[src/rtl/instr_fetch_unit.sv]
// Fetch stage: holds the PC, waits MEM_LAT cycles for instruction memory,
// latches IR and computes the next PC. `IF_PERF_CNT_EN adds fetch_count.
module instr_fetch_unit #(
   parameter logic [31:0] RESET_PC = 32'h0000_0000,
   parameter int          MEM_LAT  = 1,
   parameter logic [5:0]  HALT_OP  = 6'b111111
) (
   input  logic        CLK,
   input  logic        Reset,
   input  logic        fetch_req,
   input  logic        PCWre,
   input  logic [1:0]  PCSrc,
   input  logic [31:0] imm,
   input  logic [31:0] rs_data,
   input  logic [31:0] IMemData,
   output logic [31:0] IAddr,
   output logic        RW,
   output logic [31:0] IR,
   output logic [31:0] PC,
   output logic [31:0] PC4,
   output logic        ir_valid,
   output logic        halted
`ifdef IF_PERF_CNT_EN
   ,
   output logic [31:0] fetch_count
`endif
);

   typedef enum logic [1:0] {
      IDLE,
      WAIT,
      VALID,
      HALT
   } state_t;

   localparam logic [3:0] LAT_M1 = 4'(MEM_LAT - 1);

   state_t      state, state_nx;
   logic [3:0]  cnt, cnt_nx;
   logic [31:0] pc_q, pc_nx;
   logic [31:0] ir_q, ir_nx;
   logic        vld, vld_nx;
   logic        hlt, hlt_nx;
   logic [31:0] pc4;
   logic [31:0] tgt;
   logic [31:0] next_pc;
   logic        latch;

   assign pc4   = pc_q + 32'd4;
   assign latch = (state == WAIT) && (cnt == 4'd0);

   always_comb begin
      tgt = pc4;
      case (PCSrc)
         2'b00:   tgt = pc4;
         2'b01:   tgt = pc4 + (imm << 2);
         2'b10:   tgt = {pc4[31:28], ir_q[25:0], 2'b00};
         default: tgt = rs_data;
      endcase
   end

   // Targets are always word aligned, whatever the source supplied.
   assign next_pc = tgt & ~32'd3;

   always_comb begin
      state_nx = state;
      cnt_nx   = cnt;
      pc_nx    = pc_q;
      ir_nx    = ir_q;
      vld_nx   = vld;
      hlt_nx   = hlt;
      case (state)
         IDLE: begin
            if (fetch_req) begin
               state_nx = WAIT;
               cnt_nx   = LAT_M1;
            end
         end
         WAIT: begin
            if (!latch) begin
               cnt_nx = cnt - 4'd1;
            end else begin
               ir_nx  = IMemData;
               vld_nx = 1'b1;
               if (IMemData[31:26] == HALT_OP) begin
                  state_nx = HALT;
                  hlt_nx   = 1'b1;
               end else begin
                  state_nx = VALID;
               end
            end
         end
         VALID: begin
            if (PCWre) begin
               pc_nx    = next_pc;
               vld_nx   = 1'b0;
               state_nx = IDLE;
            end
         end
         default: begin
            state_nx = HALT;
         end
      endcase
   end

   always_ff @(posedge CLK or posedge Reset) begin
      if (Reset) begin
         state <= IDLE;
         cnt   <= 4'd0;
         pc_q  <= RESET_PC;
         ir_q  <= 32'd0;
         vld   <= 1'b0;
         hlt   <= 1'b0;
      end else begin
         state <= state_nx;
         cnt   <= cnt_nx;
         pc_q  <= pc_nx;
         ir_q  <= ir_nx;
         vld   <= vld_nx;
         hlt   <= hlt_nx;
      end
   end

`ifdef IF_PERF_CNT_EN
   logic [31:0] fcnt;

   always_ff @(posedge CLK or posedge Reset) begin
      if (Reset) begin
         fcnt <= 32'd0;
      end else if (latch) begin
         fcnt <= fcnt + 32'd1;
      end
   end

   assign fetch_count = fcnt;
`endif

   assign IAddr    = pc_q;
   assign PC       = pc_q;
   assign PC4      = pc4;
   assign RW       = 1'b0;
   assign IR       = ir_q;
   assign ir_valid = vld;
   assign halted   = hlt;

endmodule

[config.mk]
export PLATFORM = asap7
export DESIGN_NAME = instr_fetch_unit
export DESIGN_NICKNAME = d
export VERILOG_FILES = /design/src/rtl/instr_fetch_unit.sv
export SDC_FILE = /design/constraint.sdc
export NUM_CORES = 1
export LEC_CHECK = 0
export BUFFER_PORTS_ARGS = -buffer_cell BUFx2_ASAP7_75t_R
export CORE_UTILIZATION = 60
export CORNER = TC
export CTS_CLUSTER_DIAMETER = 8
export DETAILED_ROUTE_END_ITERATION = 6
export PLACE_DENSITY_LB_ADDON = 0.05
export SKIP_LAST_GASP = 1
export SLEW_MARGIN = 20
export SYNTH_ARGS = -nofsm -noshare
export SYNTH_HDL_FRONTEND = slang
export SYNTH_SLANG_ARGS = --single-unit
[constraint.sdc]
# times in ps, capacitances in fF
create_clock -name CLK -period 700 [get_ports CLK]
set_input_delay 70 -clock CLK [delete_from_list [all_inputs] [get_ports CLK]]
set_output_delay 70 -clock CLK [all_outputs]
set_load 2 [all_outputs]
==> metrics.yaml, run 1 <==
outcome:
  status: "finished clean"
synthesis:
  netlist_instances: 970
  yosysWarnings: 1
  synth_common_cells: "INVx1, BUFx2, OA21x2"
  synth.most_common_cell: "INVx1"
  seq_area_frac_synth_pct: 22.7
  synth_cell_types: 45
  ys_ff_latch: 70
  synth_top_area_share_pct: 22.7
  yosys-top-cells-area: "DFFASRHQNx1, OA21x2, XNOR2x2"
  syn_area_um2: 117
  yosysTopAreaCell: "DFFASRHQNx1"
  synth_ff_type: "DFFASRHQNx1"
  async_flop_share_pct: 100
  synth.avg_cell_area_um2: 0.121
drt:
  finalWirelength_mm: 3.10
  top_layer: "M7"
  vias: 10200
  drtIter0Drc: 331
  drc: 0
  firstDrtPassIters: 4
  m3_length_mm: 1.44
  wl_m2_mm: 1.08
  wl_per_cell_um: 2.38
  drt.antenna.violating_nets: 0
  routed-wl-m4_um: 481
  via_per_inst: 7.88
worst_setup_path:
  end_kind: "flip-flop"
  worstPathCellList: "OR4x1 -> BUFx3 -> OR3x1 -> OR4x1 -> OR5x1 -> OA211x2 -> AND3x1 -> AND3x1 -> OA211x2 -> OR5x1 -> AOI22x1"
  critPathLaunchType: "flip-flop"
  arrival_ps: 635
  slowest_stage: "DFFASRHQNx1"
  r2r_slack_ps: 113
  r2r-end: "IAddr[31]"
  crit_end: "IAddr[31]"
  required_ps: 747
  reg2regPathDepth: 11
  critPathLaunch: "IAddr[9]"
  critical_path.max_fanout: 14
  path_class: "reg2reg"
  worstReg2RegStart: "IAddr[9]"
  critPathMaxStageDelay_ps: 91
timing:
  setup_viol_count_final: 0
  slew_viol_final: 0
  worstMarginPinSlew_ps: 244
  rsz0062_at_grt: "no"
  fin_skew_ps: 6.05
  tns_ps: 0
  max-slew-margin-rel_pct: 23.6
  period_needed_ps: 587
  final-hold-violation-count: 0
  period_share_pct: 83.9
  fmax_mhz: 1700
worst_hold_path:
  hp-class: "in2reg"
clocking:
  ctsResizeCount: 0
  numCtsBuffers: 9
  cts.path.max_buffers: 2
  ctsHoldBuffers: 0
  clkLatencyLatePin_ps: 67
  cts-root-buf: "BUFx4"
  cts.sinks: 70
  tritoncts: "built"
  htree_levels: 3
  path_clk_slew_ps: 32
  cts_setup_buffers: 0
floorplan:
  rows: 51
  die_y_um: 16.0
  fp.dieArea_um2: 255
  initial_core_util_pct: 61.0
  core_um2: 192
  die_w_um: 16.0
  io_pins: 233
place:
  place_congestion: 0.641
  post_dp_cell_area_um2: 133
  io_buffers: 221
  dp_hpwl_mm: 2.36
power_and_ir_drop:
  clockPowerShare_pct: 6.5
  p_comb_share_pct: 72.9
  power_switching_share_pct: 46.7
  power_frac_seq_pct: 20.6
  power_leakage_nw: 95.1
  pwr_density_cell_nw_per_um2: 10100
  peakVddDrop_mv: 2.47
  p_sw_mw: 0.643
  p_int_mw: 0.735
layout:
  area_delta_synth_final_pct: 16.2
  final_util_pct: 70.8
  num_antenna_cells: 0
  postLayoutCellArea_um2: 136
  layout-drive-gt1-share_pct: 46.4
  layout.nets: 1296
run:
  maxCapViolCount: 0
global_route:
  grt_pass1_vias: 9107
  gr-usage-all-layers_pct: 14.2
  grt_max_degree: 71
  global_route.overflow_total: 0
  grt_first_pass_wirelength_mm: 4.70
state kept, by name, summed over array words and instances (netlist names):
name      flops
state         2
IAddr        30
cnt           4
halted        1
ir_valid      1
IR           32
how the worst min path moves through the flow:
stage	from	end	cells after the start
6_report	IMemData[23]	IR[23]	2
5_1_grt	IMemData[23]	IR[23]	2
4_1_cts	IMemData[4]	IR[4]	2
3_5_place_dp	halted	halted	1
3_3_place_gp	halted	halted	1
2_1_floorplan	halted	halted	1
area by class of cell:
class | count | area [um2]
Sequential cell | 70 | 26.5
Tie cell | 77 | 3.37
Timing Repair Buffer | 231 | 17.2
Tap cell | 102 | 2.97
Clock inverter | 7 | 1.69
Multi-Input combinational cell | 701 | 78.7
Inverter | 103 | 4.52
Fill cell | 1174 | 55.9
Clock buffer | 9 | 0.919
worst max-delay path: cells and delay by family, from the launching register on:
kind            cells  cell delay, ps
simple gates        7             342
flops               1              91
buf+inv             1              32
compound gates      3              96
metrics by stage:
| step | std cells | worst slack, ps | total power, mW | hold slack [ps] |
|---|---|---|---|---|
| global route | 1300 | 105 | 1.43 | 15.6 |
| finish | 1300 | 113 | 1.38 | 19.5 |
| detailed placement | 1282 | 127 | 1.28 | 55.5 |
| floorplan | 1045 | 181 | 1.11 | 53.7 |
| CTS | 1298 | 124 | 1.37 | 18.9 |
| global placement | 1282 | 129 | 1.28 | 55.7 |
layer usage:
| metal | GRT usage, % | up-vias |
|---|---|---|
| M7 | 0.176 | - |
| M6 | 0 | 2 |
| M5 | 3.25 | 2 |
| M4 | 5.91 | 138 |
| M3 | 27.2 | 886 |
| M2 | 33.2 | 5472 |
| M1 | - | 3746 |
layout by cell type, fill, tap and decap left out, types with 7 or more instances in the layout:
master       count
OA211x2         32
OA21x2          79
AND4x1          16
OAI21x1         17
MAJx2           16
DFFASRHQNx1     70
AOI22x1          8
NOR3x1           8
INVx1          102
BUFx4            9
TIEHIx1         70
AND2x2          61
AOI21x1         17
XOR2x2          12
AO31x2           8
TIELOx1          7
OR5x1            7
OA22x2           7
AND3x1          40
NOR2x1          28
AO221x1         26
BUFx3            7
XNOR2x2         50
OR2x2           27
AO21x1          73
BUFx2          221
AO22x1           7
OR4x1           16
NAND2x1         71
OR3x1           30
power by group through the flow:
stage               Clock (mW)  Sequential [mW]  Combinational, mW
global route            0.0940            0.289               1.05
CTS                     0.0904            0.283              0.998
finish                  0.0893            0.285               1.00
global placement             0            0.286              0.989
floorplan                    0            0.251              0.860
detailed placement           0            0.287              0.994
kinds of logic after synthesis:
kind of cell | Yosys count | synth area share [%]
AND/OR/NAND/NOR | 313 | 25.0
adder cells (fa/ha/maj) | 17 | 1.97
AO/OA/AOI/OAI | 308 | 31.7
buffers and inverters | 197 | 9.95
other | 2 | 0.0748
flip-flops | 70 | 22.7
XOR/XNOR | 63 | 8.65
No activity file was read; power rests on OpenSTA's default activity.
==> inputs of run 2 (changes only) <==
--- a/config.mk
+++ b/config.mk
@@ -6,7 +6,7 @@
 export NUM_CORES = 1
 export LEC_CHECK = 0
 export BUFFER_PORTS_ARGS = -buffer_cell BUFx2_ASAP7_75t_R
-export CORE_UTILIZATION = 60
+export CORE_UTILIZATION = 56
 export CORNER = TC
 export CTS_CLUSTER_DIAMETER = 8
 export DETAILED_ROUTE_END_ITERATION = 6
==> constraint.sdc (replaced) <==
# times in ps, capacitances in fF
create_clock -name CLK -period 590 [get_ports CLK]
set_input_delay 59 -clock CLK [delete_from_list [all_inputs] [get_ports CLK]]
set_output_delay 59 -clock CLK [all_outputs]
set_load 2 [all_outputs]
==> run 2 against run 1 <==
Against the previous run:
- via count down 0.20%
- routed wire length up 1.3%
- first-iteration DRC count down 36%
- fmax up 8.2%
- sequential power up 16%
- sequential share of layout area about the same
- critical endpoint unchanged
- largest cell class unchanged
- highest routed layer is now M5
==> metrics.yaml, run 2 (synthesized netlist as in run 1, its figures left out) <==
floorplan:
  fp.dieArea_um2: 271  # was 255 um2
  rows: 53  # was 51
  core_um2: 206  # was 192 um2
  io_pins: 233  # unchanged
  initial_core_util_pct: 56.7  # was 61.0%
  die_w_um: 16.5  # was 16.0 um
  die_y_um: 16.5  # was 16.0 um
clocking:
  path_clk_slew_ps: 35  # was 32 ps
  cts.sinks: 70  # unchanged
  cts-root-buf: "BUFx4"  # unchanged
  tritoncts: "built"  # unchanged
  ctsResizeCount: 0  # unchanged
  htree_levels: 3  # unchanged
  cts_setup_buffers: 0  # unchanged
  clkLatencyLatePin_ps: 69  # was 67 ps
  numCtsBuffers: 9  # unchanged
  cts.path.max_buffers: 2  # unchanged
  ctsHoldBuffers: 0  # unchanged
drt:
  wl_m2_mm: 1.08  # about the same
  finalWirelength_mm: 3.14  # was 3.10 mm
  firstDrtPassIters: 4  # unchanged
  drc: 0  # unchanged
  m3_length_mm: 1.50  # was 1.44 mm
  drtIter0Drc: 211  # was 331
  via_per_inst: 7.81  # was 7.88
  routed-wl-m4_um: 442  # was 481 um
  wl_per_cell_um: 2.40  # was 2.38 um
  drt.antenna.violating_nets: 0  # unchanged
  vias: 10200  # about the same
layout:
  final_common_cell: "BUFx2"  # unchanged
  num_antenna_cells: 0  # unchanged
  area_delta_synth_final_pct: 16.4  # was 16.2%
  mostFrequentLayoutCells: "BUFx2, INVx1, OA21x2"  # unchanged
  layout.nets: 1302  # was 1296
  layout-drive-gt1-share_pct: 46.7  # was 46.4%
  fillCellCount: 1264  # was 1174
  final_util_pct: 66.0  # was 70.8%
  largest_reg_flops: 32  # unchanged
place:
  io_buffers: 221  # unchanged
  place_congestion: 0.648  # was 0.641
  dp_hpwl_mm: 2.46  # was 2.36 mm
  dp_slack_ps: 55.2  # was 127 ps
timing:
  max-slew-margin-rel_pct: 23.9  # was 23.6%
  period_needed_ps: 543  # was 587 ps
  slew_viol_final: 0  # unchanged
  fmax_mhz: 1840  # was 1700 MHz
  postLayoutSetupSlackWorst_ps: 47.0  # was 113 ps
  fin_skew_ps: 7.76  # was 6.05 ps
  tns_ps: 0  # unchanged
  worstMarginPinSlew_ps: 243  # was 244 ps
  rsz0062_at_grt: "no"  # unchanged
  period_share_pct: 92.0  # was 83.9%
  final-hold-violation-count: 0  # unchanged
  setup_viol_count_final: 0  # unchanged
worst_hold_path:
  hp-class: "in2reg"  # unchanged
global_route:
  grt_pass1_vias: 9239  # was 9107
  grt_first_pass_wirelength_mm: 4.68  # was 4.70 mm
  gr-usage-all-layers_pct: 13.7  # was 14.2%
  grt_max_degree: 43  # was 71
  global_route.overflow_total: 0  # unchanged
run:
  maxCapViolCount: 0  # unchanged
worst_setup_path:
  reg2regPathDepth: 10  # was 11
  critical_path.max_fanout: 13  # was 14
  critPathMaxStageDelay_ps: 97  # was 91 ps
  crit_end: "IAddr[31]"  # unchanged
  path_class: "reg2reg"  # unchanged
  critPathLaunch: "IAddr[3]"  # was IAddr[9]
  r2r_slack_ps: 47  # was 113 ps
  slowest_stage: "OR5x1"  # was DFFASRHQNx1
  path_common_cell: "OR5x1"
  r2r-end: "IAddr[31]"  # unchanged
  worstPathCellList: "OR5x1 -> OR3x1 -> OA211x2 -> OR5x1 -> OA211x2 -> OA21x2 -> OR4x1 -> AND4x1 -> OR5x1 -> AOI22x1"  # was OR4x1 -> BUFx3 -> OR3x1 -> OR4x1 -> OR5x1 -> OA211x2 -> AND3x1 -> AND3x1 -> OA211x2 -> OR5x1 -> AOI22x1
  end_kind: "flip-flop"  # unchanged
  arrival_ps: 590  # was 635 ps
  worstReg2RegStart: "IAddr[3]"  # was IAddr[9]
  critPathLaunchType: "flip-flop"  # unchanged
  required_ps: 637  # was 747 ps
power_and_ir_drop:
  clockPowerShare_pct: 6.6  # was 6.5%
  power_frac_seq_pct: 20.2  # was 20.6%
  p_comb_share_pct: 73.2  # was 72.9%
  pwr_density_cell_nw_per_um2: 12000  # was 10100 nW/um2
  power_switching_share_pct: 46.6  # was 46.7%
  p_int_mw: 0.874  # was 0.735 mW
  peakVddDrop_mv: 2.97  # was 2.47 mV
  p_sw_mw: 0.762  # was 0.643 mW
  p_total_mw: 1.64  # was 1.38 mW
  power_leakage_nw: 95.6  # was 95.1 nW
outcome:
  status: "finished clean"  # unchanged
## run 2: cell types whose count changed in the layout (fill, tap and decap cells not counted)
cell | before | now
BUFx3 | 7 | 15
BUFx6f | 3 | 1
CKINVDCx5p33 | 1 | 0
INVx5 | 0 | 2
INVx6 | 3 | 1
INVx8 | 0 | 1
## run 2: area by class of cell
class,instances,area (um2),area share (%)
tie,77,3.37,2.47
clock inverter,7,1.49,1.09
tap,106,3.09,2.27
multi-input combinational,701,78.7,57.8
timing repair buffer,237,17.6,12.9
inverter,103,4.52,3.32
clock buffer,9,0.919,0.674
sequential,70,26.5,19.5
## run 2: through the flow
stage,hold WS [ps],instances,cell area (um2)
2_1_floorplan,53.7,1045,120
3_3_place_gp,55.2,1294,134
3_5_place_dp,56.9,1294,134
4_1_cts,6.27,1310,136
5_1_grt,1.45,1310,136
6_report,5.08,1310,136
## run 2: power by group through the flow
stage	logic (mW)	registers (mW)	clock network, mW
6_report	1.20	0.330	0.108
4_1_cts	1.20	0.329	0.108
2_1_floorplan	1.02	0.298	0
3_5_place_dp	1.19	0.334	0
5_1_grt	1.24	0.336	0.114
3_3_place_gp	1.19	0.333	0
## run 2: layer usage
layer,vias to the layer above,share of wire [%],GRT usage (%)
M7,-,0,0
M6,0,0,0
M5,0,3.8,3.66
M4,132,14,5.16
M3,831,48,27.8
M2,5504,34,30.6
M1,3758,-,-
## run 2: how the worst min path moves through the flow
stage                     slack [ps]     end         from  cells past startpoint
after global routing               1   IR[4]  IMemData[4]                      2
after CTS                          6   IR[4]  IMemData[4]                      2
final                              5   IR[4]  IMemData[4]                      2
after floorplan                   54  halted       halted                      1
after detailed placement          57  halted       halted                      1
after global placement            55  halted       halted                      1
## run 2: worst max-delay path, delay by kind of cell (launching register included)
family | cells | cell delay (ps)
compound gates | 4 | 137
flops | 1 | 85
simple gates | 6 | 295
==> inputs of run 3 (changes only) <==
--- a/config.mk
+++ b/config.mk
@@ -6,6 +6,7 @@
 export NUM_CORES = 1
 export LEC_CHECK = 0
 export BUFFER_PORTS_ARGS = -buffer_cell BUFx2_ASAP7_75t_R
+export CORE_MARGIN = 1.2
 export CORE_UTILIZATION = 56
 export CORNER = TC
 export CTS_CLUSTER_DIAMETER = 8
==> run 3 against run 2 <==
Against the previous run:
- final cell count is 0.23% higher
- flip-flop and latch count did not move
- core utilization increased by 1.5 points
- clock-buffer cell count rose by 1
==> metrics.yaml, run 3 (synthesized netlist as in run 1, its figures left out) <==
outcome:
  status: "finished clean"  # unchanged
floorplan:
  die_y_um: 16.9  # was 16.5 um
  initial_core_util_pct: 58.0  # was 56.7%
  rows: 52  # was 53
  core_um2: 202  # was 206 um2
  die_w_um: 16.9  # was 16.5 um
  io_pins: 233  # unchanged
  fp.dieArea_um2: 284  # was 271 um2
timing:
  final-hold-violation-count: 0  # unchanged
  setup_viol_count_final: 0  # unchanged
  fmax_mhz: 1830  # was 1840 MHz
  worstMarginPinSlew_ps: 205  # was 243 ps
  period_share_pct: 92.4  # was 92.0%
  postLayoutSetupSlackWorst_ps: 44.7  # was 47.0 ps
  tns_ps: 0  # unchanged
  max-slew-margin-rel_pct: 35.8  # was 23.9%
  rsz0062_at_grt: "no"  # unchanged
  fin_skew_ps: 5.18  # was 7.76 ps
  slew_viol_final: 0  # unchanged
  period_needed_ps: 545  # was 543 ps
  holdWs_ps: 8.28  # was 5.08 ps
clocking:
  cts.sinks: 70  # unchanged
  ctsHoldBuffers: 0  # unchanged
  numCtsBuffers: 9  # unchanged
  ctsResizeCount: 0  # unchanged
  htree_levels: 3  # unchanged
  tritoncts: "built"  # unchanged
  cts.path.max_buffers: 2  # unchanged
  cts-root-buf: "BUFx4"  # unchanged
  clkLatencyLatePin_ps: 68  # was 69 ps
  cts_setup_buffers: 0  # unchanged
  path_clk_slew_ps: 30  # was 35 ps
worst_hold_path:
  hp-class: "in2reg"  # unchanged
power_and_ir_drop:
  clockPowerShare_pct: 6.4  # was 6.6%
  p_sw_mw: 0.763  # was 0.762 mW
  p_int_mw: 0.882  # was 0.874 mW
  power_leakage_nw: 96.2  # was 95.6 nW
  power_frac_seq_pct: 19.8  # was 20.2%
  p_comb_share_pct: 73.8  # was 73.2%
  pwr_density_cell_nw_per_um2: 12100  # was 12000 nW/um2
  peakVddDrop_mv: 2.94  # was 2.97 mV
  power_switching_share_pct: 46.4  # was 46.6%
drt:
  finalWirelength_mm: 3.19  # was 3.14 mm
  firstDrtPassIters: 4  # unchanged
  wl_per_cell_um: 2.43  # was 2.40 um
  drtIter0Drc: 287  # was 211
  drc: 0  # unchanged
  vias: 10400  # was 10200
  via_per_inst: 7.92  # was 7.81
  drt.antenna.violating_nets: 0  # unchanged
layout:
  multiInputGateArea_um2: 78.7  # unchanged
  layout.nets: 1307  # was 1302
  area_delta_synth_final_pct: 16.4  # about the same
  layout-drive-gt1-share_pct: 46.9  # was 46.7%
  fillCellCount: 1239  # was 1264
  final_common_cell: "BUFx2"  # unchanged
  largest_reg_flops: 32  # unchanged
  seqCellArea_um2: 26.5  # unchanged
  num_antenna_cells: 0  # unchanged
  final_util_pct: 67.5  # was 66.0%
  mostFrequentLayoutCells: "BUFx2, INVx1, OA21x2"  # unchanged
place:
  dp_slack_ps: 51.5  # was 55.2 ps
  place_congestion: 0.629  # was 0.648
  io_buffers: 221  # unchanged
  dp_hpwl_mm: 2.52  # was 2.46 mm
worst_setup_path:
  critPathLaunchType: "flip-flop"  # unchanged
  path_class: "reg2reg"  # unchanged
  critical_path.max_fanout: 6  # was 13
  end_kind: "flip-flop"  # unchanged
  required_ps: 637  # about the same
  critPathMaxStageDelay_ps: 81  # was 97 ps
  worstPathCellList: "BUFx3 -> OR2x2 -> XNOR2x2 -> FAx1 -> INVx1 -> OR2x2 -> OAI22x1 -> OR5x1 -> OA211x2 -> OA21x2 -> OR4x1 -> AND4x1 -> OR5x1 -> AOI22x1"  # was OR5x1 -> OR3x1 -> OA211x2 -> OR5x1 -> OA211x2 -> OA21x2 -> OR4x1 -> AND4x1 -> OR5x1 -> AOI22x1
  arrival_ps: 592  # was 590 ps
  slowest_stage: "DFFASRHQNx1"  # was OR5x1
global_route:
  grt_max_degree: 45  # was 43
  grt_first_pass_wirelength_mm: 4.82  # was 4.68 mm
  global_route.overflow_total: 0  # unchanged
  gr-usage-all-layers_pct: 13.3  # was 13.7%
  grt_pass1_vias: 9144  # was 9239
run:
  maxCapViolCount: 0  # unchanged
-- run 3: cell types whose count changed in the layout (fill, tap and decap cells not counted) --
cell	previous run	this run
BUFx3	15	20
CKINVDCx6p67	2	0
INVx6	1	3
BUFx10	0	1
CKINVDCx5p33	0	1
CKINVDCx8	1	0
INVx3	0	1
INVx5	2	1
INVx8	1	0
-- run 3: worst paths after layout --
check	end	slack (ps)	depth (start not counted)	startpoint
setup / recovery	IAddr[31]	45	14	IAddr[2]
hold / removal	IR[3]	8	2	IMemData[3]
setup reg to reg	IAddr[31]	45	14	IAddr[2]
hold reg to reg	halted	56	1	halted
max in group asynchronous	IR[18]	421	3	Reset
min in group asynchronous	IR[27]	36	2	Reset
-- run 3: area by class of cell --
| class | count | area share (%) |
|---|---|---|
| multi-input cells | 701 | 57.8 |
| repair buffers | 242 | 13.2 |
| clock inverters | 6 | 0.621 |
| tie cells | 77 | 2.47 |
| well taps | 104 | 2.23 |
| clock buffers | 10 | 0.824 |
| inverters | 103 | 3.32 |
| flip-flops and latches | 70 | 19.5 |
-- run 3: per-stage QoR --
stage          instance area [um2]  cells  total power [mW]
2_1_floorplan                  120   1045              1.32
3_5_place_dp                   134   1297              1.54
5_1_grt                        136   1313              1.71
3_3_place_gp                   134   1297              1.53
4_1_cts                        136   1313              1.64
6_report                       136   1313              1.64
-- run 3: worst max-delay path, delay by kind of cell (launching register included) --
family	cells	cell delay, ps
simple gates	6	217
compound gates	4	108
flops	1	81
buf+inv	2	57
xor+xnor	1	35
fa+ha+maj	1	23
-- run 3: routing by layer --
| layer | vias to the layer above | track usage (%) | wire length [um] |
|---|---|---|---|
| M2 | 5629 | 30.3 | 1100 |
| M4 | 137 | 5.77 | 500 |
| M7 | - | 0 | 0 |
| M6 | 0 | 0 | 0 |
| M3 | 868 | 25.5 | 1470 |
| M5 | 0 | 3.39 | 123 |
| M1 | 3767 | - | - |
-- run 3: power by group through the flow --
stage	registers (mW)	clock network (mW)	logic [mW]
3_3_place_gp	0.328	0	1.20
4_1_cts	0.324	0.107	1.21
6_report	0.325	0.106	1.21
5_1_grt	0.331	0.111	1.26
2_1_floorplan	0.298	0	1.02
3_5_place_dp	0.329	0	1.21
